**config.mk**
```make
export PLATFORM = asap7
export DESIGN_NAME = matrix_op_stream_2x2
export DESIGN_NICKNAME = d
export VERILOG_FILES = /design/src/rtl/matrix_op_stream_2x2.sv
export SDC_FILE = /design/constraint.sdc
export NUM_CORES = 1
export LEC_CHECK = 0
export BUFFER_PORTS_ARGS = -buffer_cell BUFx2_ASAP7_75t_R
export CAP_MARGIN = 20
export CORE_ASPECT_RATIO = 2
export CORE_MARGIN = 3
export CORE_UTILIZATION = 45
export CORNER = BC
export CTS_BUF_LIST = BUFx16f_ASAP7_75t_R
export CTS_CLUSTER_SIZE = 24
export DETAILED_ROUTE_END_ITERATION = 8
export GPL_TIMING_DRIVEN = 0
export SLEW_MARGIN = 30
export SYNTH_ARGS = -nofsm -noshare
export SYNTH_HDL_FRONTEND = slang
export SYNTH_SLANG_ARGS = --single-unit
```
**constraint.sdc**
```tcl
# times in ps, capacitances in fF
create_clock -name clk -period 300 [get_ports clk]
set_input_delay 45 -clock clk [delete_from_list [all_inputs] [get_ports clk]]
set_output_delay 45 -clock clk [all_outputs]
set_load 1 [all_outputs]
```
**src/rtl/matrix_op_stream_2x2.sv**
```systemverilog
// Serial-in / serial-out 2x2 matrix add, subtract, multiply and transpose.
// Eight unsigned operand beats are loaded, one result cycle follows, then four signed result beats.
module matrix_op_stream_2x2 #(
   parameter int unsigned EW = 2,
   localparam int unsigned RW = 2 * EW + 2
) (
   input  logic          clk,
   input  logic          rst,
   input  logic          in_valid,
   output logic          in_ready,
   input  logic [EW-1:0] in_data,
   input  logic [1:0]    op,
   output logic          out_valid,
   input  logic          out_ready,
   output logic [RW-1:0] out_data,
   output logic          out_last,
   output logic          busy
);

   typedef enum logic [1:0] {StLoad, StCompute, StEmit} state_t;

   state_t        state_q;
   logic [2:0]    cnt_q;
   logic [1:0]    idx_q;
   logic [1:0]    op_q;
   logic [EW-1:0] opnd_q [8];
   logic [RW-1:0] res_q  [4];
   logic [RW-1:0] ext    [8];
   logic [RW-1:0] calc   [4];

   // Combinational so that the block is never ready while reset is held.
   assign in_ready = (state_q == StLoad) && !rst;

   always_comb begin
      for (int i = 0; i < 8; i++) begin
         ext[i] = {{(RW - EW){1'b0}}, opnd_q[i]};
      end
      for (int i = 0; i < 4; i++) begin
         calc[i] = '0;
      end
      // ext[0..3] = a11 a12 a21 a22, ext[4..7] = b11 b12 b21 b22
      case (op_q)
         2'b00: begin
            for (int i = 0; i < 4; i++) calc[i] = ext[i] + ext[i + 4];
         end
         2'b01: begin
            for (int i = 0; i < 4; i++) calc[i] = ext[i] - ext[i + 4];
         end
         2'b10: begin
            calc[0] = ext[0] * ext[4] + ext[1] * ext[6];
            calc[1] = ext[0] * ext[5] + ext[1] * ext[7];
            calc[2] = ext[2] * ext[4] + ext[3] * ext[6];
            calc[3] = ext[2] * ext[5] + ext[3] * ext[7];
         end
         default: begin
            calc[0] = ext[0];
            calc[1] = ext[2];
            calc[2] = ext[1];
            calc[3] = ext[3];
         end
      endcase
   end

   always_ff @(posedge clk) begin
      if (rst) begin
         state_q   <= StLoad;
         cnt_q     <= '0;
         idx_q     <= '0;
         op_q      <= '0;
         opnd_q    <= '{default: '0};
         res_q     <= '{default: '0};
         out_valid <= 1'b0;
         out_data  <= '0;
         out_last  <= 1'b0;
         busy      <= 1'b0;
      end else begin
         case (state_q)
            StLoad: begin
               if (in_valid) begin
                  opnd_q[cnt_q] <= in_data;
                  if (cnt_q == 3'd0) begin
                     op_q <= op;
                     busy <= 1'b1;
                  end
                  if (cnt_q == 3'd7) begin
                     cnt_q   <= '0;
                     state_q <= StCompute;
                  end else begin
                     cnt_q <= cnt_q + 3'd1;
                  end
               end
            end
            StCompute: begin
               for (int i = 0; i < 4; i++) res_q[i] <= calc[i];
               out_data  <= calc[0];
               out_valid <= 1'b1;
               out_last  <= 1'b0;
               idx_q     <= '0;
               state_q   <= StEmit;
            end
            StEmit: begin
               if (out_ready) begin
                  if (idx_q == 2'd3) begin
                     out_valid <= 1'b0;
                     out_last  <= 1'b0;
                     out_data  <= '0;
                     busy      <= 1'b0;
                     state_q   <= StLoad;
                  end else begin
                     idx_q    <= idx_q + 2'd1;
                     out_data <= res_q[idx_q + 2'd1];
                     out_last <= (idx_q == 2'd2);
                  end
               end
            end
            default: state_q <= StLoad;
         endcase
      end
   end

endmodule

```
# ---- Yosys cells after proc, flatten, opt, wreduce, memory -nomap -nowiden
# Cells that the tools add are included.
# W data, S select, Z words.
dict set report totals {
  rom_bits 0
  memories 0
  latch_bits 0
  in_bits 8
  mem_bits_rw 0
  reg_bits 58
}
dict set report op_classes {
  multipliers 8
  magnitude_cmp 3
  shift 0
  div_mod_pow 0
  n_eq_ne 13
  n_mux 28
  n_addsub 14
  bitwise 2
  n_reduce_logical 15
}
# op count
set op_table {}
lappend op_table {{$pmux W24 S3} 1}
lappend op_table {{$mul A2 B2 Y4} 8}
lappend op_table {{$mux W6} 4}
lappend op_table {{$add A4 B4 Y5} 4}
lappend op_table {{$bwmux W16} 1}
lappend op_table {{$mux W2} 7}
lappend op_table {{$add A2 B2 Y3} 4}
lappend op_table {{$bmux W6 S2} 1}
lappend op_table {{$pmux W6 S2} 1}
lappend op_table {{$sub A2 B2 Y3} 4}
lappend op_table {{$reduce_and A3 Y1} 3}
lappend op_table {{$eq A2 B2 Y1 const B} 4}
lappend op_table {{$ne A2 B2 Y1 const B} 4}
lappend op_table {{$demux W2 S3} 1}
lappend op_table {{$mux W1} 6}
lappend op_table {{$pmux W1 S2} 3}
lappend op_table {{$pmux W2 S3} 1}
lappend op_table {{$reduce_and A5 Y1} 1}
lappend op_table {{$eq A2 B1 Y1 const B} 2}
lappend op_table {{$ge A4 B4 Y1 const B} 1}
lappend op_table {{$logic_not A2 Y1} 2}
lappend op_table {{$lt A4 B1 Y1 const B} 1}
lappend op_table {{$ne A2 B1 Y1 const B} 2}
lappend op_table {{$not A3 Y4} 1}
lappend op_table {{13 further kinds} 16}

# ---- Longest topological paths before layout
# Gate-level depths: netlist of the first run.
dict set report logic_depth {
  word_depth 8
  depth_mapped 8
}

# ---- Worst setup path after synthesis of the first run
# OpenSTA, ideal clock, no wires.
dict set report synth_timing {
  path_type {register -> register}
  startpoint {reg opnd_q (netlist bit ext[7])}
  endpoint {reg out_data[3]}
  arrival_time_ps 212.2
  t_required_ps 284.6
  path_stages_with_launch 9
  path_slack_ps 72.4
  n_path_buf 1
  period_less_slack_ps 227.6
  path_cell_list {DFFHQNx1 -> BUFx2 -> OR2x2 -> MAJx2 -> FAx1 -> AND2x2 -> AND4x1 -> OR4x1 -> AND4x1}
}
dict set report synth_via {
  elab_chain_cells 4
}
# element line_no
set synth_lines {}
lappend synth_lines {{from (decl)} 26} ;# logic [EW-1:0] opnd_q [8];
lappend synth_lines {{from (signal, indexed assignment)} 80} ;# opnd_q[cnt_q] <= in_data;
lappend synth_lines {{$mul A2 B2 Y4} 50} ;# calc[0] = ext[0] * ext[4] + ext[1] * ext[6];
lappend synth_lines {{$add A4 B4 Y5} 50}
lappend synth_lines {{$pmux W24 S3} 42} ;# case (op_q)
lappend synth_lines {{$pmux W6 S2} 77} ;# case (state_q)
lappend synth_lines {{to (signal assigned)} 95} ;# out_data <= calc[0];
lappend synth_lines {{to (signal assigned)} 111} ;# out_data <= res_q[idx_q + 2'd1];
lappend synth_lines {{to (decl)} 15} ;# output logic [RW-1:0] out_data,
# Every way passes these cells.
# A chain may end at the register's enable or synchronous reset.

# ---- Final worst setup path of the first run
# Same ends and word-level chain as after synthesis.

==> flow_metrics.py, run 1 <==
metrics = {
    "run_status": {
        "status": "complete, no violations",
    },
    "worst_setup_path": {
        "critPathLaunchType": "register",
        "critPathRequiredTime_ps": 326,
        "critPathKind": "register to register",
        "slowest_stage": "FAx1",
        "crit_path_max_fanout": 8,
        "worstSetupEndpointType": "register",
        "max_stage_delay_ps": 43,
        "crit_path_cell_trace": "BUFx2, OR2x2, MAJx2, FAx1, AND2x2, AND4x1, OR4x1, AND4x1",
        "cp_common_cell": "AND4x1",
        "crit_arrival_ps": 261,
    },
    "global_routing": {
        "grt_overflow": 0,
        "grt_pass1_wl_um": 1840,
        "track_usage_pct": 4.83,
        "grt_pass1_vias": 3557,
        "grt_max_degree": 17,
    },
    "sta": {
        "maxSlewViolCount": 0,
        "post-route-period-util_pct": 78.5,
        "period_minus_slack_ps": 235,
        "timing.hold.ws_ps": 32.1,
        "setup_viol": 0,
        "hold_violations": 0,
        "max-slew-margin-rel_pct": 80.4,
        "worst_pin_slew_ps": 62.7,
        "fmax_ghz": 4.25,
        "rsz0062_at_grt": "no",
        "skew_ps": 3.42,
        "final.setup.tns_ps": 0,
    },
    "power": {
        "leakage_uw": 0.0418,
        "ir_drop_uv": 4290,
        "p_total_uw": 621,
        "power_density_nw_per_um2": 10100,
    },
    "place": {
        "portBuffers": 16,
        "hpwl_um": 965,
        "gp_congestion": 0.596,
    },
    "yosys": {
        "synth-seq-cells": 52,
        "ys_top_cells_by_area": "DFFHQNx1 (28%), XNOR2x2 (7.9%), OA211x2 (7.8%), NAND2x1 (6.0%), NOR2x1 (5.6%)",
        "avgSynthCellArea_sq_um": 0.125,
        "synth_cell_type_count": 33,
        "synth_area_sq_um": 55.0,
        "synth_cells": 439,
        "synthesis.nets": 454,
        "synth_top_cell_by_area": "DFFHQNx1",
        "yosys_warnings": 1,
        "synth_top_area_share_pct": 27.6,
        "seq_area_frac_synth_pct": 27.6,
    },
    "cts": {
        "numCtsBuffers": 5,
        "clockBufferDepth": 2,
        "tritoncts": "done",
        "clockRootBuffer": "BUFx16f",
        "cts_setup_buffers": 0,
        "ctsHoldBuffers": 0,
        "htree_levels": 2,
        "post_cts_resized": 0,
        "clock-sinks": 52,
        "clk_latency_ps": 34,
        "cts.clk_slew.worst_paths_ps": 12,
    },
    "drt": {
        "wl_per_cell_um": 2.07,
        "ant_nets": 0,
        "wirelength_um": 1190,
        "vias": 3758,
        "drc": 0,
        "first_iter_violations": 82,
        "dr.pass1.iters": 4,
        "viasPerCell": 6.51,
    },
    "finish": {
        "mostFrequentLayoutCells": "DFFHQNx1 (52), INVx1 (47), BUFx2 (39), NAND2x1 (38), OA211x2 (37)",
        "fillers": 666,
        "area_delta_synth_final_pct": 11.5,
        "layout.nets": 477,
        "seq_area_sq_um": 15.2,
        "insertedDiodeCount": 0,
        "multiInputGateArea_sq_um": 35.1,
        "final_common_cell": "DFFHQNx1",
        "drive_gt1_share_pct": 39.3,
    },
    "floorplan": {
        "die_h_um": 21.6,
        "initial_utilization_pct": 46.0,
        "core_sq_um": 120,
        "dieArea_sq_um": 299,
        "dieWidth_um": 13.8,
        "ios": 18,
        "num_rows": 57,
    },
    "flow_run": {
        "drv_cap": 0,
    },
    "hold_path": {
        "hp-class": "input pin to register",
    },
}
report_power, final:
group | leakage (uW) | internal (uW) | total, uW | switching, uW
logic | 0.0315 | 32.4 | 80.0 | 47.6
clock network | 0.00179 | 157 | 266 | 109
registers | 0.00855 | 270 | 274 | 4.08
total | 0.0418 | 460 | 621 | 161
through the flow:
step                      cells  cell area [sq um]  setup slack [ps]  util (%)
final                       577               61.3              64.6      51.3
after global routing        577               61.3              55.0      51.3
after CTS                   577               61.3              63.5      51.3
after detailed placement    569               59.5              60.8      49.7
after global placement      569               59.5              64.4      49.7
after floorplan             439               55.0              72.4         -
cells by family after synthesis:
family,synth area share [%]
adders and majority gates,4.98
xor gates and xnor gates,10.3
AOI/OAI and AO/OA,24.5
DFF,27.6
and+or+nand+nor,24.0
buffers and inverters,8.64
cells in the mapped netlist:
library cell	n
AO32x1	1
AND4x1	4
BUFx3	5
OR4x1	9
AO211x2	1
OAI21x1	10
OA21x2	23
XNOR2x1	4
NAND2x1	38
OR2x2	9
AND5x1	1
XOR2x1	1
NOR2x1	35
AO21x1	12
AND3x1	10
AOI211x1	8
AND2x2	14
AOI21x1	8
FAx1	7
XNOR2x2	27
AOI221x1	3
OA211x2	37
BUFx6f	4
OR2x6	2
INVx1	47
AO221x1	7
BUFx2	23
OR3x1	19
AO22x1	2
MAJx2	10
NAND3x1	3
XOR2x2	3
DFFHQNx1	52
routing by layer:
| metal | GRT usage [%] | wire length (um) |
|---|---|---|
| M2 | 8.17 | 392 |
| M3 | 12.1 | 708 |
| M4 | 1.24 | 52 |
| M5 | 1.47 | 38 |
| M6 | 0 | 0 |
| M7 | 0 | 0 |
final timing paths:
path                 start     endpoint  slack (ps)  cells past startpoint
hold reg to reg   res_q[7]     res_q[7]          40                      1
setup reg to reg    ext[7]  out_data[3]          65                      8
hold / removal       op[0]      op_q[0]          32                      2
setup / recovery    ext[7]  out_data[3]          65                      8
layout make-up:
type / instances / share of cell area (%)
clock buffers: 5 / 2.61
flip-flops and latches: 52 / 24.7
multi-input cells: 308 / 57.2
plain buffers: 32 / 4.40
inverters: 47 / 3.35
well taps: 114 / 5.42
repair buffers: 16 / 1.90
clock inverters: 3 / 0.380
flip-flops by register name, indices dropped and copies added, names as in the netlist:
register / flops
busy: 1
cnt_q: 3
ext: 16
idx_q: 2
op_q: 2
out_data: 6
out_last: 1
out_valid: 1
res_q: 18
state_q: 2
critical path: cells and delay by family (launching register included):
kind                     cells  cell delay (ps)
AND/OR/NAND/NOR              5              103
adder cells (fa/ha/maj)      2               64
flip-flops                   1               34
buffers and inverters        1               24
Note: power is estimated with default switching activity, not from simulation.
==> run 2: changes to the inputs <==
- ABC_AREA: not set -> 1
- clock period: 300 -> 220 ps (I/O delays scaled with it)
==> run 2 against run 1 <==
- the flow now finishes with violations (setup timing)
- clock power grew 33%
- register-to-register slack worse by 74 ps
- worst hold slack lost 17 ps
- largest power group unchanged
- highest routed layer unchanged
==> flow_metrics.py, run 2 <==
metrics = {
    "finish": {
        "mostFrequentLayoutCells": "DFFHQNx1 (52), INVx1 (51), NAND2x1 (44), NOR2x1 (42), AO21x1 (36)",
        "final_common_cell": "DFFHQNx1",
        "multiInputGateArea_sq_um": 36.7,
        "fin_area_sq_um": 65.8,
        "area_delta_synth_final_pct": 15.1,
        "drive_gt1_share_pct": 36.3,
        "insertedDiodeCount": 0,
        "largest_reg_flops": 18,
        "seq_area_sq_um": 15.2,
        "largest_register": "res_q",
        "layout.nets": 527,
        "fillers": 692,
    },
    "global_routing": {
        "grt_max_degree": 16,
        "grt_overflow": 0,
        "grt_pass1_vias": 3804,
        "grt_pass1_wl_um": 2010,
        "track_usage_pct": 5.18,
    },
    "floorplan": {
        "die_h_um": 21.9,
        "num_rows": 58,
        "core_sq_um": 124,
        "ios": 18,
        "dieArea_sq_um": 306,
        "dieWidth_um": 14.0,
        "initial_utilization_pct": 46.0,
    },
    "hold_path": {
        "holdPathStages": 2,
        "min_from": "in_data[1]",
        "hp-class": "input pin to register",
        "hold_end": "ext[1]",
    },
    "yosys": {
        "synth-adder-area-share_pct": 2.96,
        "avgSynthCellArea_sq_um": 0.122,
        "postSynth.asyncResetShare_pct": 0,
        "synth_area_sq_um": 57.1,
        "synth_top_cell_by_area": "DFFHQNx1",
        "synth_flop_cell": "DFFHQNx1",
        "synth-compound-area-share_pct": 28.2,
        "ys_top_cells_by_area": "DFFHQNx1 (27%), NOR2x1 (7.0%), NAND2x1 (6.9%), AO21x1 (5.5%), OA211x2 (5.5%)",
        "synthesis.nets": 483,
        "synth-xor-area-share_pct": 7.07,
        "synth_cell_type_count": 38,
        "synth_cells": 468,
        "synth-seq-cells": 52,
        "synth_top_area_share_pct": 26.5,
        "synth_common_cells": "DFFHQNx1 (52), INVx1 (52), NOR2x1 (46)",
        "seq_area_frac_synth_pct": 26.5,
        "synth_comb_area_leader": "compound AO/OA/AOI/OAI gates",
        "yosys_warnings": 1,
        "synthSimpleGateAreaFrac_pct": 25.4,
    },
    "worst_setup_path": {
        "critPathRequiredTime_ps": 243,
        "r2r-end": "res_q[14]",
        "reg2reg_from": "ext[36]",
        "max_stage_delay_ps": 38,
        "reg2reg_setup_slack_ps": -10,
        "cp_top_family": "compound AO/OA/AOI/OAI gates",
        "slowest_stage": "FAx1",
        "crit_arrival_ps": 253,
        "critPathKind": "register to register",
        "crit_path_cell_trace": "BUFx12, NOR2x2, XOR2x1, AO32x1, FAx1, BUFx3, XNOR2x2, AO21x1, AOI21x1",
        "critPathLaunchType": "register",
        "worstSetupEndpointType": "register",
        "crit_path_max_fanout": 6,
        "cp_num_buf_inv": 2,
        "r2r_cells": 9,
    },
    "sta": {
        "post-route-period-util_pct": 104,
        "period_minus_slack_ps": 230,
        "hold_violations": 0,
        "timing.hold.ws_ps": 15.4,
        "maxSlewViolCount": 0,
        "setup_viol": 7,
        "worst_pin_slew_ps": 61.2,
        "rsz0062_at_grt": "yes",
        "max-slew-margin-rel_pct": 80.9,
        "worst_slack_ps": -9.57,
        "fmax_ghz": 4.36,
        "skew_ps": 2.87,
    },
    "power": {
        "p_sw_uw": 210,
        "leakage_uw": 0.0466,
        "power_density_nw_per_um2": 12600,
        "power_frac_clock_pct": 42.7,
        "seqPwrFrac_pct": 44.6,
        "power_frac_comb_pct": 12.7,
        "ir_drop_uv": 4890,
        "p_int_uw": 620,
        "swShare_pct": 25.3,
        "p_total_uw": 830,
    },
    "run_status": {
        "violations": "setup timing",
        "status": "finished with violations",
    },
    "drt": {
        "dr.pass1.iters": 3,
        "vias": 3971,
        "ant_nets": 0,
        "wirelength_um": 1290,
        "drc": 0,
        "first_iter_violations": 80,
        "viasPerCell": 6.32,
        "wl_per_cell_um": 2.06,
    },
    "cts": {
        "clock-sinks": 52,
        "clk_latency_ps": 34,
        "numCtsBuffers": 5,
        "tritoncts": "done",
        "clockRootBuffer": "BUFx16f",
        "cts.clk_slew.worst_paths_ps": 11,
        "clockBufferDepth": 2,
        "htree_levels": 2,
    },
    "place": {
        "gp_congestion": 0.573,
        "hpwl_um": 1080,
        "placed_cell_area_sq_um": 61.7,
        "portBuffers": 16,
        "post-place-ws_ps": -27.2,
    },
    "flow_run": {
        "drv_cap": 0,
    },
}
-- run 2: changes by cell type after synthesis, sizes merged, moves of 11 or more --
cell | previous run | this run
NOR2 | 35 | 57
NAND2 | 38 | 49
AO21 | 12 | 36
AOI21 | 8 | 25
XNOR2 | 31 | 10
OR3 | 19 | 1
-- run 2: worst max-delay path by stage --
stage | from | cells after the start | slack [ps] | endpoint
floorplan | ext[36] | 8 | -14 | res_q[14]
global placement | ext[36] | 12 | -26 | out_data[3]
detailed placement | ext[36] | 12 | -27 | out_data[3]
CTS | ext[36] | 12 | -9 | out_data[3]
global route | ext[36] | 12 | -18 | out_data[3]
finish | ext[36] | 9 | -10 | res_q[14]
-- run 2: cell families after synthesis --
group	count (synthesis)
compound gates	144
xor+xnor	24
buf+inv	87
simple gates	152
fa+ha+maj	9
flops	52
-- run 2: routing by layer --
| layer | global-route usage, % | vias to the layer above | routed length [um] |
|---|---|---|---|
| M7 | 0 | - | 0 |
| M4 | 1.21 | 27 | 68 |
| M1 | - | 1613 | - |
| M2 | 8.25 | 2185 | 383 |
| M5 | 1.59 | 0 | 42 |
| M6 | 0 | 0 | 0 |
| M3 | 13.4 | 146 | 799 |
-- run 2: what timing repair did --
action,in CTS,in global routing
gates resized for setup,10,3
pin swaps,20,10
gates cloned,0,0
setup endpoints to repair,9,10
hold buffers,0,0
setup buffers,19,2
-- run 2: per-stage QoR --
stage	std cells	TNS [ps]	util, %
CTS	626	-45.6	52.7
global placement	600	-157	49.6
floorplan	468	-56.5	-
detailed placement	600	-172	49.6
finish	628	-47.1	52.9
global route	628	-112	52.9
-- run 2: area by class of cell --
class | count | area share (%)
Clock buffer | 5 | 2.44
Tap cell | 116 | 5.14
Multi-Input combinational cell | 329 | 55.7
Inverter | 57 | 4.08
Timing Repair Buffer | 37 | 4.79
Sequential cell | 52 | 23.1
Buffer | 30 | 4.54
Clock inverter | 2 | 0.222
-- run 2: power by group through the flow --
stage | clock network [uW] | logic, uW | registers (uW)
after detailed placement | 0 | 101 | 380
after floorplan | 0 | 84.7 | 380
after global routing | 367 | 109 | 370
after CTS | 356 | 104 | 371
after global placement | 0 | 101 | 380
final | 355 | 105 | 370
==> run 3: changes to the inputs <==
- SKIP_LAST_GASP: not set -> 1
==> run 3 against run 2 <==
- critical path depth unchanged
- routed wire length down 0.15%
- worst hold slack about the same
- the run still ends with setup timing unresolved
- first-iteration DRC count increased by 7.5%
- die area is the same
- global-route usage unchanged
- sequential power about the same
- register-to-register slack barely moved
- utilization stayed put
- total power about the same
- clock power about the same
- sequential cell count did not move
==> flow_metrics.py, run 3 (same netlist as run 2, synthesis figures left out) <==
metrics = {
    "sta": {
        "worst_pin_slew_ps": 62.1,
        "timing.hold.ws_ps": 15.4,
        "post-route-period-util_pct": 104,
        "rsz0062_at_grt": "yes",
        "max-slew-margin-rel_pct": 80.6,
        "fmax_ghz": 4.37,
        "maxSlewViolCount": 0,
        "skew_ps": 2.82,
        "hold_violations": 0,
        "setup_viol": 7,
        "period_minus_slack_ps": 229,
        "worst_slack_ps": -8.94,
    },
    "global_routing": {
        "grt_overflow": 0,
        "grt_pass1_vias": 3804,
        "track_usage_pct": 5.18,
        "grt_pass1_wl_um": 2010,
        "grt_max_degree": 16,
    },
    "drt": {
        "viasPerCell": 6.32,
        "dr.pass1.iters": 4,
        "vias": 3968,
        "drc": 0,
        "ant_nets": 0,
        "wl_per_cell_um": 2.06,
        "wirelength_um": 1290,
        "first_iter_violations": 86,
    },
    "cts": {
        "cts.clk_slew.worst_paths_ps": 11,
        "tritoncts": "done",
        "clockRootBuffer": "BUFx16f",
        "clockBufferDepth": 2,
        "numCtsBuffers": 5,
        "htree_levels": 2,
        "clock-sinks": 52,
        "clk_latency_ps": 34,
    },
    "hold_path": {
        "hp-class": "input pin to register",
    },
    "finish": {
        "insertedDiodeCount": 0,
        "mostFrequentLayoutCells": "DFFHQNx1 (52), INVx1 (51), NAND2x1 (44), NOR2x1 (42), AO21x1 (36)",
        "final_util_pct": 52.9,
        "fillers": 692,
        "layout.nets": 527,
        "final_common_cell": "DFFHQNx1",
        "drive_gt1_share_pct": 36.3,
        "final_cells": 628,
        "largest_reg_flops": 18,
        "largest_register": "res_q",
        "area_delta_synth_final_pct": 15.1,
    },
    "worst_setup_path": {
        "reg2reg_setup_slack_ps": -9,
        "crit_arrival_ps": 252,
        "critPathLaunchType": "register",
        "critPathRequiredTime_ps": 244,
        "critPathKind": "register to register",
        "worstSetupEndpointType": "register",
        "crit_path_max_fanout": 6,
    },
    "power": {
        "leakage_uw": 0.0466,
        "power_density_nw_per_um2": 12600,
        "ir_drop_uv": 4890,
        "p_total_uw": 829,
    },
    "floorplan": {
        "num_rows": 58,
        "ios": 18,
        "dieArea_sq_um": 306,
        "core_sq_um": 124,
        "dieWidth_um": 14.0,
        "initial_utilization_pct": 46.0,
        "die_h_um": 21.9,
    },
    "place": {
        "portBuffers": 16,
        "dp_cells": 600,
        "gp_congestion": 0.573,
        "hpwl_um": 1080,
    },
    "flow_run": {
        "drv_cap": 0,
    },
    "run_status": {
        "violations": "setup timing",
        "status": "finished with violations",
    },
}
run 3: critical path, cell delays in order, from the launching register on:
cell      delay [ps]
DFFHQNx1          37
BUFx12            23
NOR2x2             9
XOR2x1            17
AO32x1            23
FAx1              38
BUFx3             20
XNOR2x2           25
AO21x1            16
AOI21x1            8
run 3: power by group:
part	switching [uW]	internal, uW	total, uW	leakage, uW
combinational	63.8	41.2	105	0.0363
clock	143	212	355	0.00173
sequential	3.32	367	370	0.00855
total	210	620	829	0.0466
run 3: area by class of cell:
cell class | count | area (sq um) | area share, %
inverters | 57 | 2.68 | 4.08
clock inverters | 2 | 0.146 | 0.222
well taps | 116 | 3.38 | 5.14
clock buffers | 5 | 1.60 | 2.44
multi-input cells | 329 | 36.7 | 55.7
plain buffers | 30 | 2.99 | 4.54
repair buffers | 37 | 3.15 | 4.79
flip-flops and latches | 52 | 15.2 | 23.1
run 3: through the flow:
stage	instance area [sq um]	setup WS, ps	setup TNS, ps
finish	65.8	-8.94	-46.2
global route	65.8	-17.6	-112
CTS	65.5	-9.50	-45.6
detailed placement	61.7	-27.2	-172
global placement	61.7	-26.2	-157
floorplan	57.2	-14.2	-56.5
run 3: worst paths after layout:
path,to,depth (start not counted),start
max,res_q[14],9,ext[36]
min,ext[1],2,in_data[1]
max reg2reg,res_q[14],9,ext[36]
min reg2reg,res_q[17],1,res_q[17]
run 3: timing repair:
action	CTS	global route
setup endpoints to repair	9	10
setup buffers	19	2
hold buffers	0	0
pin swaps	20	10
gates resized for setup	10	3
run 3: layer usage:
metal / track usage (%) / wire length (um) / up-vias / share of wire, %
M1: - / - / 1612 / -
M2: 8.25 / 381 / 2165 / 29
M3: 13.4 / 797 / 160 / 62
M4: 1.21 / 70 / 29 / 5.4
M5: 1.59 / 43 / 2 / 3.3
M6: 0 / 0 / 0 / 0
M7: 0 / 0 / - / 0
